The PDK used here is ASAP7 with modified .lib files: the timing, capacitance and power values were changed, while the .lef, .gds and wire RC files are unchanged. All results below are for the modified .lib, and differ from what the original PDK gives.

## src/rtl/bist_controller_if.sv

```systemverilog
// Handshake and data bundle between the test access logic, the BIST
// sequencer and the adder datapath's reset/enable/MISR connections.
interface bist_controller_if #(
    parameter int unsigned SIG_W = 17,
    parameter int unsigned CNT_W = 16
);
    logic             start;
    logic             abort;
    logic [CNT_W-1:0] num_patterns;
    logic [SIG_W-1:0] golden_sig;
    logic             misr_valid;
    logic [SIG_W-1:0] misr_sig;
    logic             bist_reset;
    logic             bist_enable;
    logic             busy;
    logic             done;
    logic             pass;
    logic             err;
    logic [SIG_W-1:0] sig_out;
    logic [CNT_W-1:0] pat_count;

    // Test access side plus datapath MISR feed
    modport master (
        output start, abort, num_patterns, golden_sig, misr_valid, misr_sig,
        input  bist_reset, bist_enable, busy, done, pass, err, sig_out, pat_count
    );

    // Sequencer side
    modport slave (
        input  start, abort, num_patterns, golden_sig, misr_valid, misr_sig,
        output bist_reset, bist_enable, busy, done, pass, err, sig_out, pat_count
    );
endinterface

```

## src/rtl/bist_controller.sv

```systemverilog
// BIST session sequencer: clears the adder datapath, runs N enable cycles,
// drains the pipeline, captures the MISR signature and grades it.
// SIG_W/CNT_W must match the parameters of the connected interface.
module bist_controller #(
    parameter int unsigned SIG_W     = 17,
    parameter int unsigned CNT_W     = 16,
    parameter int unsigned CLR_CYC   = 2,
    parameter int unsigned FLUSH_CYC = 4
) (
    input logic               clk,
    input logic               reset,
    bist_controller_if.slave  bus
);
    localparam int unsigned PH_MAX = (CLR_CYC > FLUSH_CYC) ? CLR_CYC : FLUSH_CYC;
    localparam int unsigned PH_W   = (PH_MAX > 1) ? $clog2(PH_MAX) : 1;
    localparam logic [PH_W-1:0] CLR_LAST   = PH_W'(CLR_CYC - 1);
    localparam logic [PH_W-1:0] FLUSH_LAST = PH_W'(FLUSH_CYC - 1);

    typedef enum logic [2:0] {
        IDLE, CLEAR, RUN, FLUSH, COMPARE, DONE
    } state_t;

    state_t           state;
    logic [CNT_W-1:0] n_lat;
    logic [PH_W-1:0]  phase;
    logic             seen_valid;

    // Session sequencer with all outputs registered
    always_ff @(posedge clk) begin
        if (reset) begin
            state           <= IDLE;
            n_lat           <= '0;
            phase           <= '0;
            seen_valid      <= 1'b0;
            bus.bist_reset  <= 1'b1;
            bus.bist_enable <= 1'b0;
            bus.busy        <= 1'b0;
            bus.done        <= 1'b0;
            bus.pass        <= 1'b0;
            bus.err         <= 1'b0;
            bus.sig_out     <= '0;
            bus.pat_count   <= '0;
        end else begin
            bus.done <= 1'b0;
            case (state)
                IDLE: begin
                    if (bus.start) begin
                        bus.pat_count <= '0;
                        bus.sig_out   <= '0;
                        bus.pass      <= 1'b0;
                        seen_valid    <= 1'b0;
                        bus.busy      <= 1'b1;
                        if (bus.num_patterns != '0) begin
                            n_lat   <= bus.num_patterns;
                            phase   <= '0;
                            bus.err <= 1'b0;
                            state   <= CLEAR;
                        end else begin
                            bus.err  <= 1'b1;
                            bus.done <= 1'b1;
                            state    <= DONE;
                        end
                    end
                end
                CLEAR: begin
                    if (bus.abort) begin
                        bus.err  <= 1'b1;
                        bus.done <= 1'b1;
                        state    <= DONE;
                    end else if (phase == CLR_LAST) begin
                        bus.bist_reset  <= 1'b0;
                        bus.bist_enable <= 1'b1;
                        state           <= RUN;
                    end else begin
                        phase <= phase + 1'b1;
                    end
                end
                RUN: begin
                    // The enable issued during this cycle is counted at its closing edge,
                    // including the cycle in which an abort is sampled.
                    if (bus.pat_count != n_lat)
                        bus.pat_count <= bus.pat_count + 1'b1;
                    if (bus.misr_valid)
                        seen_valid <= 1'b1;
                    if (bus.abort) begin
                        bus.bist_enable <= 1'b0;
                        bus.err         <= 1'b1;
                        bus.done        <= 1'b1;
                        state           <= DONE;
                    end else if (CNT_W'(bus.pat_count + 1'b1) == n_lat) begin
                        bus.bist_enable <= 1'b0;
                        phase           <= '0;
                        state           <= FLUSH;
                    end
                end
                FLUSH: begin
                    if (bus.misr_valid)
                        seen_valid <= 1'b1;
                    if (bus.abort) begin
                        bus.err  <= 1'b1;
                        bus.done <= 1'b1;
                        state    <= DONE;
                    end else if (phase == FLUSH_LAST) begin
                        state <= COMPARE;
                    end else begin
                        phase <= phase + 1'b1;
                    end
                end
                COMPARE: begin
                    bus.sig_out <= bus.misr_sig;
                    bus.pass    <= seen_valid && (bus.misr_sig == bus.golden_sig);
                    bus.err     <= !seen_valid;
                    bus.done    <= 1'b1;
                    state       <= DONE;
                end
                DONE: begin
                    bus.busy       <= 1'b0;
                    bus.bist_reset <= 1'b1;
                    state          <= IDLE;
                end
                default: begin
                    state <= IDLE;
                end
            endcase
        end
    end
endmodule

```

## src/flat_wrapper.sv

```systemverilog
// flat-port wrapper written by rule: the top's interface ports become plain ports
module bist_controller_flat 
#(
    parameter int unsigned SIG_W     = 17,
    parameter int unsigned CNT_W     = 16,
    parameter int unsigned CLR_CYC   = 2,
    parameter int unsigned FLUSH_CYC = 4
)
  (clk, reset, bus_start, bus_abort, bus_num_patterns, bus_golden_sig, bus_misr_valid, bus_misr_sig, bus_bist_reset, bus_bist_enable, bus_busy, bus_done, bus_pass, bus_err, bus_sig_out, bus_pat_count);
  bist_controller_if #(.SIG_W(SIG_W), .CNT_W(CNT_W)) bus_i ();
  input logic clk;
  input logic reset;
  input wire logic [$bits(bus_i.start)-1:0] bus_start;
  input wire logic [$bits(bus_i.abort)-1:0] bus_abort;
  input wire logic [$bits(bus_i.num_patterns)-1:0] bus_num_patterns;
  input wire logic [$bits(bus_i.golden_sig)-1:0] bus_golden_sig;
  input wire logic [$bits(bus_i.misr_valid)-1:0] bus_misr_valid;
  input wire logic [$bits(bus_i.misr_sig)-1:0] bus_misr_sig;
  output wire logic [$bits(bus_i.bist_reset)-1:0] bus_bist_reset;
  output wire logic [$bits(bus_i.bist_enable)-1:0] bus_bist_enable;
  output wire logic [$bits(bus_i.busy)-1:0] bus_busy;
  output wire logic [$bits(bus_i.done)-1:0] bus_done;
  output wire logic [$bits(bus_i.pass)-1:0] bus_pass;
  output wire logic [$bits(bus_i.err)-1:0] bus_err;
  output wire logic [$bits(bus_i.sig_out)-1:0] bus_sig_out;
  output wire logic [$bits(bus_i.pat_count)-1:0] bus_pat_count;
  assign bus_i.start = bus_start;
  assign bus_i.abort = bus_abort;
  assign bus_i.num_patterns = bus_num_patterns;
  assign bus_i.golden_sig = bus_golden_sig;
  assign bus_i.misr_valid = bus_misr_valid;
  assign bus_i.misr_sig = bus_misr_sig;
  assign bus_bist_reset = bus_i.bist_reset;
  assign bus_bist_enable = bus_i.bist_enable;
  assign bus_busy = bus_i.busy;
  assign bus_done = bus_i.done;
  assign bus_pass = bus_i.pass;
  assign bus_err = bus_i.err;
  assign bus_sig_out = bus_i.sig_out;
  assign bus_pat_count = bus_i.pat_count;
  bist_controller #(.SIG_W(SIG_W), .CNT_W(CNT_W), .CLR_CYC(CLR_CYC), .FLUSH_CYC(FLUSH_CYC)) u_core (.clk(clk), .reset(reset), .bus(bus_i));
endmodule
```

## config.mk

```make
export PLATFORM = asap7
export DESIGN_NAME = bist_controller_flat
export DESIGN_NICKNAME = d
export VERILOG_FILES = /design/src/rtl/bist_controller_if.sv /design/src/rtl/bist_controller.sv /design/src/flat_wrapper.sv
export SDC_FILE = /design/constraint.sdc
export NUM_CORES = 1
export LEC_CHECK = 0
export BC_NLDM_LIB_FILES = /design/modified/asap7sc7p5t_AO_RVT_FF_nldm_211120.lib /design/modified/asap7sc7p5t_INVBUF_RVT_FF_nldm_220122.lib /design/modified/asap7sc7p5t_OA_RVT_FF_nldm_211120.lib /design/modified/asap7sc7p5t_SIMPLE_RVT_FF_nldm_211120.lib /design/modified/asap7sc7p5t_SEQ_RVT_FF_nldm_220123.lib
export BUFFER_PORTS_ARGS = -buffer_cell BUFx2_ASAP7_75t_R
export CORE_MARGIN = 1
export CORE_UTILIZATION = 60
export CORNER = BC
export DETAILED_ROUTE_END_ITERATION = 12
export HOLD_SLACK_MARGIN = 2.0
export MAX_ROUTING_LAYER = M5
export PLACE_DENSITY = 0.88
export SYNTH_ARGS = -nofsm -noshare
export SYNTH_HDL_FRONTEND = slang
export SYNTH_SLANG_ARGS = --single-unit
```

## constraint.sdc

```tcl
# times in ps, capacitances in fF
create_clock -name clk -period 670 [get_ports clk]
set_input_delay 100.5 -clock clk [delete_from_list [all_inputs] [get_ports clk]]
set_output_delay 100.5 -clock clk [all_outputs]
set_load 3 [all_outputs]
```

## asap7_excerpts/config.mk

```make
# Some lines of asap7/config.mk
# The design's config.mk overrides what is set with ?=.
export DONT_USE_CELLS          = *x1p*_ASAP7* *xp*_ASAP7*
export DONT_USE_CELLS          += SDF* ICG*
export IO_PLACER_H             ?= M4
export IO_PLACER_V             ?= M5
export MIN_ROUTING_LAYER       ?= M2
export MIN_CLK_ROUTING_LAYER   ?= M4
export MAX_ROUTING_LAYER       ?= M7
```

## asap7_excerpts/tech.lef

```lef
# Some lines of asap7/lef/asap7_tech_1x_201209.lef
LAYER M2
  TYPE ROUTING ;
  DIRECTION HORIZONTAL ;
  WIDTH 0.018 ;
  PITCH 0.045 0.036 ;
END M2
LAYER M3
  TYPE ROUTING ;
  DIRECTION VERTICAL ;
  PITCH 0.036 ;
  WIDTH 0.018 ;
END M3
LAYER M4
  TYPE ROUTING ;
  DIRECTION HORIZONTAL ;
  PITCH 0.048 ;
  WIDTH 0.024 ;
END M4
LAYER M5
  TYPE ROUTING ;
  DIRECTION VERTICAL ;
  PITCH 0.048 ;
  WIDTH 0.024 ;
END M5
LAYER M6
  TYPE ROUTING ;
  DIRECTION HORIZONTAL ;
  PITCH 0.064 ;
  WIDTH 0.032 ;
END M6
LAYER M7
  TYPE ROUTING ;
  DIRECTION VERTICAL ;
  PITCH 0.064 ;
  WIDTH 0.032 ;
  TYPE ROUTING ;
  DIRECTION VERTICAL ;
END M7
# Some lines of asap7/lef/asap7sc7p5t_28_R_1x_220121a.lef
SITE asap7sc7p5t
  CLASS CORE ;
  SIZE 0.054 BY 0.270 ;
END asap7sc7p5t
```

## asap7_excerpts/setRC.tcl

```tcl
# Some lines of asap7/setRC.tcl
# Resistance in kohm and capacitance in fF, per um of wire. Final timing uses extracted values instead.
set_layer_rc -layer M2 -resistance 4.62311E-02 -capacitance 1.84542E-01
set_layer_rc -layer M3 -resistance 3.63251E-02 -capacitance 1.53955E-01
set_layer_rc -layer M4 -resistance 2.03083E-02 -capacitance 1.89434E-01
set_layer_rc -layer M5 -resistance 1.93005E-02 -capacitance 1.71593E-01
set_layer_rc -layer M6 -resistance 1.18619E-02 -capacitance 1.76146E-01
set_layer_rc -layer M7 -resistance 1.25311E-02 -capacitance 1.47030E-01
set_wire_rc -signal -resistance 3.23151E-02 -capacitance 1.73323E-01
set_wire_rc -clock -resistance 5.13971E-02 -capacitance 1.44549E-01
```

## asap7_excerpts/modified/cells.lib

```liberty
/* Modified .lib (not the original ASAP7 values) */
/* Excerpt of the modified library that the flow read. It holds, for a selection of cell families,
   the type with the most total area after synthesis of the first run. It also covers part of the
   worst setup path after synthesis of the first run. Delay tables are given for some arcs of that
   path, cut to the rows and columns near its slews and loads. The other tables are samples, cut to
   their first index points. All files have the units and conditions of the first. Everything else
   is left out. */
/* /design/modified/asap7sc7p5t_AO_RVT_FF_nldm_211120.lib (modified) */
library (asap7sc7p5t_AO_RVT_FF_nldm_211120) {
  delay_model : table_lookup;
  capacitive_load_unit (1,ff);
  leakage_power_unit : "1pW";
  time_unit : "1ps";
  voltage_unit : "1V";
  nom_voltage : 0.77;
  lu_table_template (delay_template_7x7_x1) {
    variable_1 : input_net_transition;
    variable_2 : total_output_net_capacitance;
  }
  cell (AO32x1_ASAP7_75t_R) {
    area : 0.11664;
    leakage_power () {
      value : 120.763;
    }
    pin (Y) {
      direction : output;
      function : "(A1 * A2 * A3) + (B1 * B2)";
      timing () {
        related_pin : "A1";
        timing_sense : positive_unate;
        timing_type : combinational;
        cell_rise (delay_template_7x7_x1) {
          index_1 ("5, 10, 20");
          index_2 ("0.72, 1.44, 2.88");
          values ( \
            "21.8871, 25.3801, 31.3303", \
            "23.6544, 27.1397, 33.1002", \
            "27.2075, 30.6868, 36.6567" \
          );
        }
      }
    }
    pin (A1) {
      direction : input;
      capacitance : 0.617086;
      rise_capacitance : 0.611647;
      fall_capacitance : 0.617086;
    }
    pin (A2) {
      direction : input;
      capacitance : 0.521408;
      rise_capacitance : 0.521408;
      fall_capacitance : 0.517691;
    }
    pin (A3) {
      direction : input;
      capacitance : 0.574367;
      rise_capacitance : 0.574367;
      fall_capacitance : 0.570354;
    }
    pin (B1) {
      direction : input;
      capacitance : 0.539359;
      rise_capacitance : 0.538526;
      fall_capacitance : 0.539359;
    }
    pin (B2) {
      direction : input;
      capacitance : 0.491829;
      rise_capacitance : 0.491829;
      fall_capacitance : 0.48613;
    }
  }
}
/* /design/modified/asap7sc7p5t_INVBUF_RVT_FF_nldm_220122.lib (modified) */
library (asap7sc7p5t_INVBUF_RVT_FF_nldm_211120) {
  lu_table_template (delay_template_7x7_x1) {
    variable_1 : input_net_transition;
    variable_2 : total_output_net_capacitance;
  }
  cell (BUFx2_ASAP7_75t_R) {
    area : 0.0729;
    leakage_power () {
      value : 63.4944;
    }
    pin (Y) {
      direction : output;
      function : "A";
    }
    pin (A) {
      direction : input;
      capacitance : 0.565501;
      rise_capacitance : 0.565501;
      fall_capacitance : 0.565172;
    }
  }
  cell (BUFx3_ASAP7_75t_R) {
    area : 0.08748;
    pin (Y) {
      direction : output;
      function : "A";
      timing () {
        related_pin : "A";
        timing_sense : positive_unate;
        timing_type : combinational;
        cell_fall (delay_template_7x7_x1) {
          index_1 ("5, 10, 20");
          index_2 ("5.76, 11.52, 23.04");
          values ( \
            "19.3075, 24.9208, 35.5399", \
            "21.1892, 26.8047, 37.4399", \
            "24.7993, 30.4298, 41.0565" \
          );
        }
      }
    }
    pin (A) {
      direction : input;
      capacitance : 0.679643;
      rise_capacitance : 0.679499;
      fall_capacitance : 0.679643;
    }
  }
  cell (INVx1_ASAP7_75t_R) {
    area : 0.04374;
    leakage_power () {
      value : 37.5086;
    }
    pin (Y) {
      direction : output;
      function : "!A";
      timing () {
        related_pin : "A";
        timing_sense : negative_unate;
        timing_type : combinational;
        cell_rise (delay_template_7x7_x1) {
          index_1 ("5, 10");
          index_2 ("0.72, 1.44, 2.88");
          values ( \
            "8.90614, 12.2926, 18.9238", \
            "11.4406, 15.1763, 21.7776" \
          );
        }
      }
    }
    pin (A) {
      direction : input;
      capacitance : 0.704227;
      rise_capacitance : 0.704188;
      fall_capacitance : 0.704227;
    }
  }
}
/* /design/modified/asap7sc7p5t_OA_RVT_FF_nldm_211120.lib (modified) */
library (asap7sc7p5t_OA_RVT_FF_nldm_211120) {
  lu_table_template (delay_template_7x7_x1) {
    variable_1 : input_net_transition;
    variable_2 : total_output_net_capacitance;
  }
  power_lut_template (power_template_7x7_x1) {
    variable_1 : input_transition_time;
    variable_2 : total_output_net_capacitance;
  }
  cell (OA211x2_ASAP7_75t_R) {
    area : 0.11664;
    leakage_power () {
      value : 164.805;
    }
    pin (Y) {
      direction : output;
      function : "(A1 * B * C) + (A2 * B * C)";
      internal_power () {
        related_pin : "C";
        when : "(!A1 * A2 * B)";
        rise_power (power_template_7x7_x1) {
          index_1 ("5, 10, 20");
          index_2 ("1.44, 2.88, 5.76");
          values ( \
            "0.183822, 0.188627, 0.196024", \
            "0.182117, 0.18676, 0.19422", \
            "0.180001, 0.183924, 0.186211" \
          );
        }
      }
    }
    pin (A1) {
      direction : input;
      capacitance : 0.541166;
      rise_capacitance : 0.536639;
      fall_capacitance : 0.541166;
    }
    pin (A2) {
      direction : input;
      capacitance : 0.570419;
      rise_capacitance : 0.570067;
      fall_capacitance : 0.570419;
    }
    pin (B) {
      direction : input;
      capacitance : 0.437017;
      rise_capacitance : 0.437017;
      fall_capacitance : 0.430291;
    }
    pin (C) {
      direction : input;
      capacitance : 0.447261;
      rise_capacitance : 0.447261;
      fall_capacitance : 0.439142;
    }
  }
  cell (OAI21x1_ASAP7_75t_R) {
    area : 0.11664;
    pin (Y) {
      direction : output;
      function : "(!A1 * !A2) + (!B)";
      timing () {
        related_pin : "A2";
        timing_sense : negative_unate;
        timing_type : combinational;
        cell_rise (delay_template_7x7_x1) {
          index_1 ("10, 20");
          index_2 ("5.76, 11.52");
          values ( \
            "32.8485, 54.929", \
            "36.5228, 58.6036" \
          );
        }
      }
    }
    pin (A1) {
      direction : input;
      capacitance : 1.23921;
      rise_capacitance : 1.23921;
      fall_capacitance : 1.22492;
    }
    pin (A2) {
      direction : input;
      capacitance : 1.07892;
      rise_capacitance : 1.07761;
      fall_capacitance : 1.07892;
    }
    pin (B) {
      direction : input;
      capacitance : 1.37889;
      rise_capacitance : 1.37827;
      fall_capacitance : 1.37889;
    }
  }
}
/* /design/modified/asap7sc7p5t_SIMPLE_RVT_FF_nldm_211120.lib (modified) */
library (asap7sc7p5t_SIMPLE_RVT_FF_nldm_250407) {
  lu_table_template (delay_template_7x7) {
    variable_1 : input_net_transition;
    variable_2 : total_output_net_capacitance;
  }
  power_lut_template (power_template_7x7) {
    variable_1 : input_transition_time;
    variable_2 : total_output_net_capacitance;
  }
  cell (AND2x2_ASAP7_75t_R) {
    area : 0.08748;
    cell_leakage_power : 83.1644;
    leakage_power () {
      value : 83.1644;
    }
    pin (Y) {
      direction : output;
      function : "(A * B)";
      timing () {
        related_pin : "B";
        timing_sense : positive_unate;
        timing_type : combinational;
        cell_rise (delay_template_7x7) {
          index_1 ("10, 20");
          index_2 ("1.44, 2.88");
          values ( \
            "22.0902, 25.5409", \
            "25.7701, 29.219" \
          );
        }
      }
    }
    pin (A) {
      direction : input;
      capacitance : 0.825669;
      rise_capacitance : 0.825669;
      fall_capacitance : 0.809185;
    }
    pin (B) {
      direction : input;
      capacitance : 0.842436;
      rise_capacitance : 0.841163;
      fall_capacitance : 0.842436;
    }
  }
  cell (MAJx2_ASAP7_75t_R) {
    area : 0.13122;
    cell_leakage_power : 135.031;
    leakage_power () {
      value : 135.031;
    }
    pin (Y) {
      direction : output;
      function : "(A * B) + (A * C) + (B * C)";
      timing () {
        related_pin : "A";
        timing_sense : positive_unate;
        timing_type : combinational;
        cell_rise (delay_template_7x7) {
          index_1 ("5, 10, 20");
          index_2 ("1.44, 2.88, 5.76");
          values ( \
            "29.6401, 34.2258, 42.0706", \
            "32.2161, 36.7948, 44.6205", \
            "37.312, 41.877, 49.6844" \
          );
        }
      }
    }
    pin (A) {
      direction : input;
      capacitance : 0.660089;
      rise_capacitance : 0.660089;
      fall_capacitance : 0.659783;
    }
    pin (B) {
      direction : input;
      capacitance : 1.2507;
      rise_capacitance : 1.23965;
      fall_capacitance : 1.2507;
    }
    pin (C) {
      direction : input;
      capacitance : 1.07706;
      rise_capacitance : 1.07451;
      fall_capacitance : 1.07706;
    }
  }
  cell (NAND2x1_ASAP7_75t_R) {
    area : 0.08748;
    cell_leakage_power : 73.753;
    leakage_power () {
      value : 73.753;
    }
    pin (Y) {
      direction : output;
      function : "(!A) + (!B)";
      timing () {
        related_pin : "A";
        timing_sense : negative_unate;
        timing_type : combinational;
        cell_rise (delay_template_7x7) {
          index_1 ("5, 10, 20");
          index_2 ("0.72, 1.44, 2.88");
          values ( \
            "9.15083, 11.5135, 16.1062", \
            "11.0849, 13.4617, 18.0856", \
            "14.5073, 17.3353, 22.1415" \
          );
        }
      }
    }
    pin (A) {
      direction : input;
      capacitance : 1.40267;
      rise_capacitance : 1.40267;
      fall_capacitance : 1.3589;
    }
    pin (B) {
      direction : input;
      capacitance : 1.40471;
      rise_capacitance : 1.40262;
      fall_capacitance : 1.40471;
    }
  }
  cell (NOR2x1_ASAP7_75t_R) {
    area : 0.08748;
    cell_leakage_power : 72.9379;
    leakage_power () {
      value : 72.9379;
    }
    pin (Y) {
      direction : output;
      function : "(!A * !B)";
      timing () {
        related_pin : "A";
        timing_sense : negative_unate;
        timing_type : combinational;
        cell_rise (delay_template_7x7) {
          index_1 ("5, 10, 20");
          index_2 ("0.72, 1.44, 2.88");
          values ( \
            "7.55087, 9.65316, 13.765", \
            "8.90717, 11.0766, 15.2089", \
            "10.6545, 13.241, 17.8328" \
          );
        }
      }
    }
    pin (A) {
      direction : input;
      capacitance : 1.18749;
      rise_capacitance : 1.1475;
      fall_capacitance : 1.18749;
    }
    pin (B) {
      direction : input;
      capacitance : 1.20357;
      rise_capacitance : 1.20357;
      fall_capacitance : 1.20143;
    }
  }
  cell (OR4x1_ASAP7_75t_R) {
    area : 0.10206;
    cell_leakage_power : 53.9492;
    leakage_power () {
      value : 53.9492;
    }
    pin (Y) {
      direction : output;
      function : "(A) + (B) + (C) + (D)";
      timing () {
        related_pin : "C";
        timing_sense : positive_unate;
        timing_type : combinational;
        cell_fall (delay_template_7x7) {
          index_1 ("20, 40");
          index_2 ("0.72, 1.44");
          values ( \
            "36.2495, 40.0033", \
            "40.147, 44.0427" \
          );
        }
      }
    }
    pin (A) {
      direction : input;
      capacitance : 0.854009;
      rise_capacitance : 0.854009;
      fall_capacitance : 0.851994;
    }
    pin (B) {
      direction : input;
      capacitance : 0.797739;
      rise_capacitance : 0.782787;
      fall_capacitance : 0.797739;
    }
    pin (C) {
      direction : input;
      capacitance : 0.796034;
      rise_capacitance : 0.779566;
      fall_capacitance : 0.796034;
    }
    pin (D) {
      direction : input;
      capacitance : 0.819576;
      rise_capacitance : 0.801671;
      fall_capacitance : 0.819576;
    }
  }
  cell (XOR2x2_ASAP7_75t_R) {
    area : 0.16038;
    cell_leakage_power : 178.224;
    leakage_power () {
      value : 178.224;
    }
    pin (Y) {
      direction : output;
      function : "(A * !B) + (!A * B)";
      timing () {
        related_pin : "B";
        timing_sense : non_unate;
        timing_type : combinational;
        cell_fall (delay_template_7x7) {
          index_1 ("40, 80");
          index_2 ("1.44, 2.88");
          values ( \
            "48.7599, 53.6549", \
            "59.6729, 64.8162" \
          );
        }
      }
      internal_power () {
        related_pin : "B";
        rise_power (power_template_7x7) {
          index_1 ("5, 10, 20");
          index_2 ("1.44, 2.88, 5.76");
          values ( \
            "1.24706, 1.26009, 1.28158", \
            "1.23526, 1.25091, 1.26792", \
            "1.22857, 1.24326, 1.2623" \
          );
        }
      }
    }
    pin (A) {
      direction : input;
      capacitance : 1.04562;
      rise_capacitance : 0.964655;
      fall_capacitance : 1.04562;
    }
    pin (B) {
      direction : input;
      capacitance : 1.13583;
      rise_capacitance : 1.13583;
      fall_capacitance : 1.12896;
    }
  }
}
/* /design/modified/asap7sc7p5t_SEQ_RVT_FF_nldm_220123.lib (modified) */
library (asap7sc7p5t_SEQ_RVT_FF_nldm_220123) {
  lu_table_template (delay_template_7x7) {
    variable_1 : input_net_transition;
    variable_2 : total_output_net_capacitance;
  }
  power_lut_template (passive_power_template_7x1) {
    variable_1 : input_transition_time;
  }
  cell (DFFHQNx1_ASAP7_75t_R) {
    area : 0.2916;
    leakage_power () {
      value : 159.74;
    }
    pin (QN) {
      direction : output;
      function : "IQN";
      timing () {
        related_pin : "CLK";
        timing_sense : non_unate;
        timing_type : rising_edge;
        cell_rise (delay_template_7x7) {
          index_1 ("5, 10");
          index_2 ("2.88, 5.76");
          values ( \
            "71.4553, 86.7712", \
            "74.0413, 89.3916" \
          );
        }
      }
    }
    pin (CLK) {
      direction : input;
      capacitance : 0.53767;
      rise_capacitance : 0.532972;
      fall_capacitance : 0.53767;
      internal_power () {
        when : "(!D * !QN)";
        fall_power (passive_power_template_7x1) {
          index_1 ("5, 10, 20");
          values ( \
            "0.401466, 0.398225, 0.395341" \
          );
        }
      }
    }
    pin (D) {
      direction : input;
      capacitance : 0.639991;
      rise_capacitance : 0.639991;
      fall_capacitance : 0.637834;
    }
    ff (IQN,IQNN) {
      clocked_on : "CLK";
      next_state : "!D";
    }
  }
}
```

The following results are with the modified .lib, not the original.
# --- Use of the excerpt's cells after synthesis of the first run ---
synth_cell_usage:
  columns: ["lib_cell", "count", "area_um2"]
  rows:
  - ["DFFHQNx1", 61, 17.788]
  - ["XOR2x2", 28, 4.491]
  - ["OA211x2", 29, 3.383]
  - ["INVx1", 65, 2.843]
  - ["AND2x2", 27, 2.362]
  - ["AO32x1", 18, 2.100]
  - ["NAND2x1", 22, 1.925]
  - ["OR4x1", 17, 1.735]
  - ["OAI21x1", 12, 1.400]
  - ["BUFx2", 17, 1.239]
  - ["NOR2x1", 11, 0.962]
  - ["BUFx3", 3, 0.262]
  - ["MAJx2", 1, 0.131]
  - ["other types (27)", 127, 14.303]
  - ["all cells", 438, 54.923]

# --- Cell delays on the worst setup path before layout of the first run ---
# No wires, ideal clock.
synth_path_start:
  path_kind: "register -> register"
  launch_clock_arrival_ps: 0.0
synth_arcs:
  columns: ["lib_cell", "pins", "edge_in_out", "input_transition_ps", "fanout", "output_load_fF", "cell_delay_ps"]
  rows:
  - ["DFFHQNx1", "CLK->QN", "rise->rise", 0.0, 5, 4.87, 79.4]
  - ["XOR2x2", "B->Y", "rise->fall", 62.2, 2, 1.93, 56.5]
  - ["OR4x1", "C->Y", "fall->fall", 20.2, 1, 0.73, 36.3]
  - ["OR5x1", "E->Y", "fall->fall", 13.1, 1, 0.62, 42.4]
  - ["OA21x2", "A1->Y", "fall->fall", 14.2, 1, 0.68, 26.7]
  - ["BUFx3", "A->Y", "fall->fall", 9.5, 7, 6.67, 21.9]
  - ["OAI21x1", "A2->Y", "fall->rise", 16.6, 8, 7.26, 41.0]
  - ["XNOR2x2", "B->Y", "rise->rise", 77.1, 1, 0.84, 59.3]
  - ["AND2x2", "B->Y", "rise->rise", 16.7, 1, 0.64, 22.6]
synth_path_end:
  arrival_ps: 386.2
  required_time_ps: 644.2
  slack_ps: 258.1

The following results are with the modified .lib, not the original.
==> metrics.md, run 1 <==
| Metric | Value |
|---|---|
| Status | complete, no violations |
| # fillers | 417 |
| Reg area | 17.8 sq um |
| Share of cells above drive strength 1 | 0.455 |
| Starting DRT DRC Count | 118 |
| Die footprint | 134 sq um |
| Via/cell ratio | 7.23 |
| Clock network fraction of total power | 0.196 |
| Cells after DPL | 571 |
| Yosys warning count | 1 |
| GPL Wtd Cong | 0.663 |
| Area contributors post-synth | DFFHQNx1, XOR2x2, OA211x2, INVx1, AND2x2 |
| Area leader, netlist | DFFHQNx1 |
| Worst slew pin tran | 222 ps |
| Hold WS | 61.1 ps |
| Required time worst endpoint | 705 ps |
| Syn Area/Cell | 0.125 sq um |
| I/O pins | 94 |
| # clock sinks | 61 |
| Post-synth top area share | 0.324 |
| CTS H-tree depth | 3 |
| Combinational power share | 0.523 |
| DR vias | 4245 |
| Syn nets | 493 |
| Primary FF master, synth | DFFHQNx1 |
| Fin area | 62.2 sq um |
| Switching part of the total | 0.495 |
| Pint | 0.223 mW |
| Area used by multi-input combinational logic | 31.3 sq um |
| NetSw | 0.218 mW |
| Cts bufs inserted | 9 |
| Routed Antenna Nets | 0 |
| Power density over cell area | 7100 nW/um^2 |
| Seq cells post-synth | 61 |
| Synth Instances | 438 |
| DRT Pass-1 Iters | 4 |
| CTS Root Cell | BUFx2 |
| Pleak | 43.3 nW |
| Starting density of the core | 0.612 |
| CTS tree | built |
| WS Path Type | flop to flop |
| CP startpoint kind | flop |
| Wire per inst | 1.92 microns |
| Std cell rows | 35 |
| CP endpoint kind | flop |
| First-pass GRT wire length | 1760 microns |
| Post-synth ARST share | 0 |
| WP buf/inv | 0 |
| RSZ-0062 raised after global routing | no |
| Clock slew at reported path FFs | 31 ps |
| Final slew viol count | 0 |
| VDD IR max | 2.46 mV |
| Setup violation total in the final timing report | 0 |
| Remaining Overflow, GRT | 0 |
| Residual DRC | 0 |
| Most common cell in the netlist | INVx1 |
| Total wire length | 1130 microns |
| Vias in the first global route | 3914 |
| Post-layout nets | 567 |
| Kind of cell adding the most delay to the critical path | simple AND/OR/NAND/NOR gates |
| Crit path time final | 490 ps |
| Total core area | 89.8 sq um |
| Netlist Area Pre-Place | 54.9 sq um |
| CP Cell Sequence | AND2x2, AND3x1, NAND2x1, OA211x2 |
| Largest net degree at the start of global routing | 28 |
| Placed cell areas | 60.9 sq um |
| Post-synthesis sequential area ratio | 0.324 |
| Critical path's largest stage delay | 130 ps |
| Skew final | 5.09 ps |
| Critical-path top delay cell | NAND2x1 |
| Relative slew slack | 0.305 |
| Non-Filler Instances | 587 |
| I/O Buffers | 93 |
| Synth top cells by count | INVx1, DFFHQNx1, OA211x2 |
| Post-CTS setup buffers | 0 |
| Clk Latency, worst-skew pair | 55 ps |
| Crit Path Max Fanout | 27 |
| Hold_buf cts | 0 |
| Area Growth Syn to Fin | 13.3% |
| Tcrit/Tclk final | 0.732 |
| Final Core Density | 0.693 |
| Fmax | 2040 MHz |
| Maximum clock insertion buffer count | 2 |
| Max Cap Viol | 0 |
| Final hold vios | 0 |
| Crit path DAT | 525 ps |
| Diodes inserted | 0 |
| Aggregate negative setup slack | 0 ps |
| Sequential Power Share | 0.281 |
| Die width | 11.6 microns |
| Post-DP HPWL | 884 microns |
| Post-CTS Resized | 0 |
| Hold WC Path Type | input port to flop |
| Cell variety after synth | 40 |
| Gr usage total | 0.131 |
| Die Height | 11.6 microns |
path summary, 6_finish.rpt:
path	startpoint	to	slack, ps	cells past startpoint
max	u_core.state[0]	u_core.n_lat[8]	180	4
min reg2reg	u_core.bus.pass	u_core.bus.pass	85	2
min	reset	u_core.bus.bist_enable	61	2
max reg2reg	u_core.state[0]	u_core.n_lat[8]	180	4
worst register-to-register path, stage delays in order, from the launching register on:
cell and delay [ps]:
DFFHQNx1 109, AND2x2 76, AND3x1 82, NAND2x1 131
OA211x2 73
cell type report:
type                            instances  area share
Timing Repair Buffer                   95       0.112
Clock buffer                           11      0.0143
Inverter                               65      0.0457
Clock inverter                          5     0.00656
Tap cell                               70      0.0328
Sequential cell                        61       0.286
Multi-Input combinational cell        280       0.503
metrics by stage:
stage / setup WS [ps] / power [mW]
2_1_floorplan: 258 / 0.330
3_3_place_gp: 210 / 0.351
3_5_place_dp: 200 / 0.355
4_1_cts: 190 / 0.440
5_1_grt: 174 / 0.456
6_report: 180 / 0.442
state kept, by name, indices dropped and copies added, names as in the netlist:
| signal | flops |
|---|---|
| u_core.bus.bist_reset | 1 |
| u_core.bus.done | 1 |
| u_core.phase | 2 |
| u_core.bus.err | 1 |
| u_core.state | 3 |
| u_core.bus.bist_enable | 1 |
| u_core.bus.pat_count | 16 |
| u_core.n_lat | 16 |
| u_core.bus.sig_out | 17 |
| u_core.bus.busy | 1 |
| u_core.seen_valid | 1 |
| u_core.bus.pass | 1 |
cell usage in the layout, fill, tap and decap left out, types with 2 or more instances in the layout:
cell,instances
OR4x2,2
BUFx4f,2
AND4x1,5
XOR2x2,28
AND2x2,27
INVx3,2
INVx1,65
NOR2x1,11
AOI211x1,3
OR3x1,13
AO21x1,20
INVx4,3
AO32x1,18
AOI21x1,2
OR4x1,17
BUFx2,102
XNOR2x2,6
NAND3x1,2
AND3x1,11
OA211x2,29
DFFHQNx1,61
NAND2x1,22
OR5x1,6
OAI22x1,4
OR2x2,7
AO221x1,5
NOR3x1,2
OA21x2,18
BUFx3,2
OAI21x1,12
layer usage:
layer,up-vias,track usage,wire length (microns)
M2,2232,0.219,430
M1,1672,-,-
M4,43,0.0482,130
M7,-,-,0
M3,298,0.194,529
M6,0,-,0
M5,0,0.0320,35
kinds of logic after synthesis:
group                      Yosys count  synth area share
AOI/OAI and AO/OA                  114             0.239
xor gates and xnor gates            35             0.102
adders and majority gates            1           0.00239
buffers and inverters               97             0.106
DFF                                 61             0.324
and+or+nand+nor                    130             0.226
power by group through the flow:
stage	logic (mW)	clock network (mW)	registers, mW
detailed placement	0.228	0	0.127
floorplan	0.215	0	0.115
CTS	0.229	0.0873	0.124
global route	0.239	0.0912	0.126
global placement	0.224	0	0.127
finish	0.231	0.0866	0.124
Power figures use the tool's default switching activity.
==> run 2: changes to the inputs <==
- CORE_UTILIZATION: 60 -> 50
- PLACE_DENSITY: 0.88 -> 0.78
- clock period: 670 -> 404 ps (I/O delays scaled with it)
The following results are with the modified .lib, not the original.
==> run 2 against run 1 <==
Final area grew 4.1%. Flip-flop and latch count is the same. Hold slack lost 38 ps. Register-to-register slack lost 170 ps. Clock power grew 61%. Global-route usage shrank 0.98 points. Final cell count grew 5.6%. Die area grew 16%. First-iteration DRC count grew 37%. Setup slack lost 170 ps. Count of clock-buffer cells in the layout grew 1. Critical path type unchanged. Largest power group unchanged.
==> metrics.md, run 2 (same netlist as run 1, synthesis figures left out) <==
| Metric | Value |
|---|---|
| Post-layout nets | 594 |
| Worst Setup SP | u_core.bus.pat_count[10] |
| Relative slew slack | 0.584 |
| # clock sinks | 61 |
| WP buf/inv | 0 |
| Wire per inst | 1.89 microns |
| Starting DRT DRC Count | 162 |
| Sequential Power Share | 0.255 |
| Post-DP HPWL | 928 microns |
| NetSw | 0.361 mW |
| Area Growth Syn to Fin | 18.0% |
| Final hold vios | 0 |
| Fmax | 2510 MHz |
| Largest regs | u_core.bus.sig_out: 17 flops, u_core.bus.pat_count: 16 flops, u_core.n_lat: 16 flops |
| First-pass GRT wire length | 1860 microns |
| Max Cap Viol | 0 |
| Starting density of the core | 0.514 |
| GPL Wtd Cong | 0.666 |
| WS Path Type | flop to flop |
| Reg2reg setup slack | 6 ps |
| Routed Antenna Nets | 0 |
| Power density over cell area | 11500 nW/um^2 |
| DRT Pass-1 Iters | 5 |
| CP endpoint kind | flop |
| Hold WS | 22.9 ps |
| Die Height | 12.5 microns |
| Worst Min Path Start | reset |
| I/O pins | 94 |
| Critical-path top delay cell | DFFHQNx2 |
| R2r worst-path depth | 7 |
| Critical path's largest stage delay | 92 ps |
| Most common cell after layout, fill and taps aside | BUFx2 |
| DR vias | 4390 |
| CP Depth | 7 |
| Aggregate negative setup slack | 0 ps |
| Clock network fraction of total power | 0.186 |
| Required time worst endpoint | 444 ps |
| Pint | 0.385 mW |
| Hold WC Path Type | input port to flop |
| CTS H-tree depth | 3 |
| Reg2reg start | u_core.bus.pat_count[10] |
| Residual DRC | 0 |
| Worst Setup EP | u_core.state[2] |
| Diodes inserted | 0 |
| Crit path DAT | 438 ps |
| Total wire length | 1170 microns |
| CTS Root Cell | BUFx2 |
| Pleak | 46.1 nW |
| Top layer in use | M5 |
| Setup violation total in the final timing report | 0 |
| Die footprint | 156 sq um |
| Maximum clock insertion buffer count | 2 |
| Vias in the first global route | 4197 |
| RSZ-0062 raised after global routing | no |
| Status | complete, no violations |
| Largest net degree at the start of global routing | 28 |
| Std cell rows | 38 |
| CTS tree | built |
| M3 WL | 561 microns |
| Skew final | 4.25 ps |
| Remaining Overflow, GRT | 0 |
| Cts bufs inserted | 9 |
| Combinational power share | 0.559 |
| Total core area | 107 sq um |
| CP startpoint kind | flop |
| Worst slew pin tran | 133 ps |
| Tcrit/Tclk final | 0.984 |
| M2 WL | 412 microns |
| Crit Path Max Fanout | 5 |
| Switching part of the total | 0.483 |
| Final slew viol count | 0 |
| CP Cell Sequence | OR4x2, OR4x1, XOR2x2, OA21x2, AND4x2, AO21x1, OA211x2 |
| I/O Buffers | 93 |
| Clock slew at reported path FFs | 29 ps |
| Worst r2r dst | u_core.state[2] |
| Via/cell ratio | 7.08 |
| Crit path time final | 398 ps |
| Top reg by flops | u_core.bus.sig_out |
| Kind of cell adding the most delay to the critical path | simple AND/OR/NAND/NOR gates |
| Share of cells above drive strength 1 | 0.487 |
| M4 routed WL | 125 microns |
| Largest register FFs | 17 |
| Die width | 12.5 microns |
| Gr usage total | 0.121 |
| Clk Latency, worst-skew pair | 55 ps |
| VDD IR max | 3.49 mV |
| Commonest cells after routing, fill and taps aside | BUFx2, INVx1, DFFHQNx1 |
run 2: changes by cell type in the layout (fill, tap and decap cells not counted), moves of 2 or more:
cell / previous run / this run
INVx2: 0 / 3
INVx4: 3 / 1
BUFx3: 2 / 28
DFFHQNx1: 61 / 59
DFFHQNx2: 0 / 2
INVx3: 2 / 0
run 2: routing by layer:
layer	up-vias	GRT usage
M1	1727	-
M2	2291	0.204
M3	294	0.184
M4	78	0.0314
M5	0	0.0347
M6	0	-
M7	-	-
run 2: worst min-delay path by stage:
stage / endpoint / slack [ps] / depth (start not counted)
2_1_floorplan: u_core.bus.bist_enable / 71 / 2
3_3_place_gp: u_core.bus.bist_reset / 80 / 2
3_5_place_dp: u_core.bus.pass / 81 / 2
4_1_cts: u_core.bus.bist_enable / 23 / 2
5_1_grt: u_core.bus.bist_enable / 21 / 2
6_report: u_core.bus.pat_count[0] / 23 / 2
run 2: worst register-to-register path: stages (launching register included):
cell,delay (ps)
DFFHQNx2,92
OR4x2,55
OR4x1,48
XOR2x2,55
OA21x2,26
AND4x2,48
AO21x1,28
OA211x2,32
run 2: layout make-up:
class	count	area, sq um
inverter	65	2.84
tap	76	2.22
clock inverter	4	0.262
timing repair buffer	122	9.37
clock buffer	12	0.962
sequential	61	17.8
multi-input combinational	280	31.3
fill	564	42.1
run 2: through the flow:
stage	setup WS, ps	instance area, sq um	power, mW	util	std cells
2_1_floorplan	0.418	54.9	0.547	-	438
3_3_place_gp	15.0	63.5	0.606	0.593	603
3_5_place_dp	11.3	63.5	0.610	0.593	603
4_1_cts	9.66	64.7	0.744	0.605	619
5_1_grt	0.108	64.8	0.772	0.606	620
6_report	6.28	64.8	0.746	0.606	620
run 2: what timing repair did:
item / 4_1_cts / 5_1_grt
setup buffers: 0 / 1
setup endpoints to repair: 0 / 1
gates resized for setup: 0 / 2
hold buffers: 0 / 0
run 2: power groups by stage:
stage	sequential, mW	combinational (mW)	clock, mW
5_1_grt	0.193	0.434	0.146
4_1_cts	0.191	0.415	0.138
2_1_floorplan	0.191	0.357	0
3_3_place_gp	0.195	0.411	0
3_5_place_dp	0.196	0.414	0
6_report	0.191	0.417	0.139
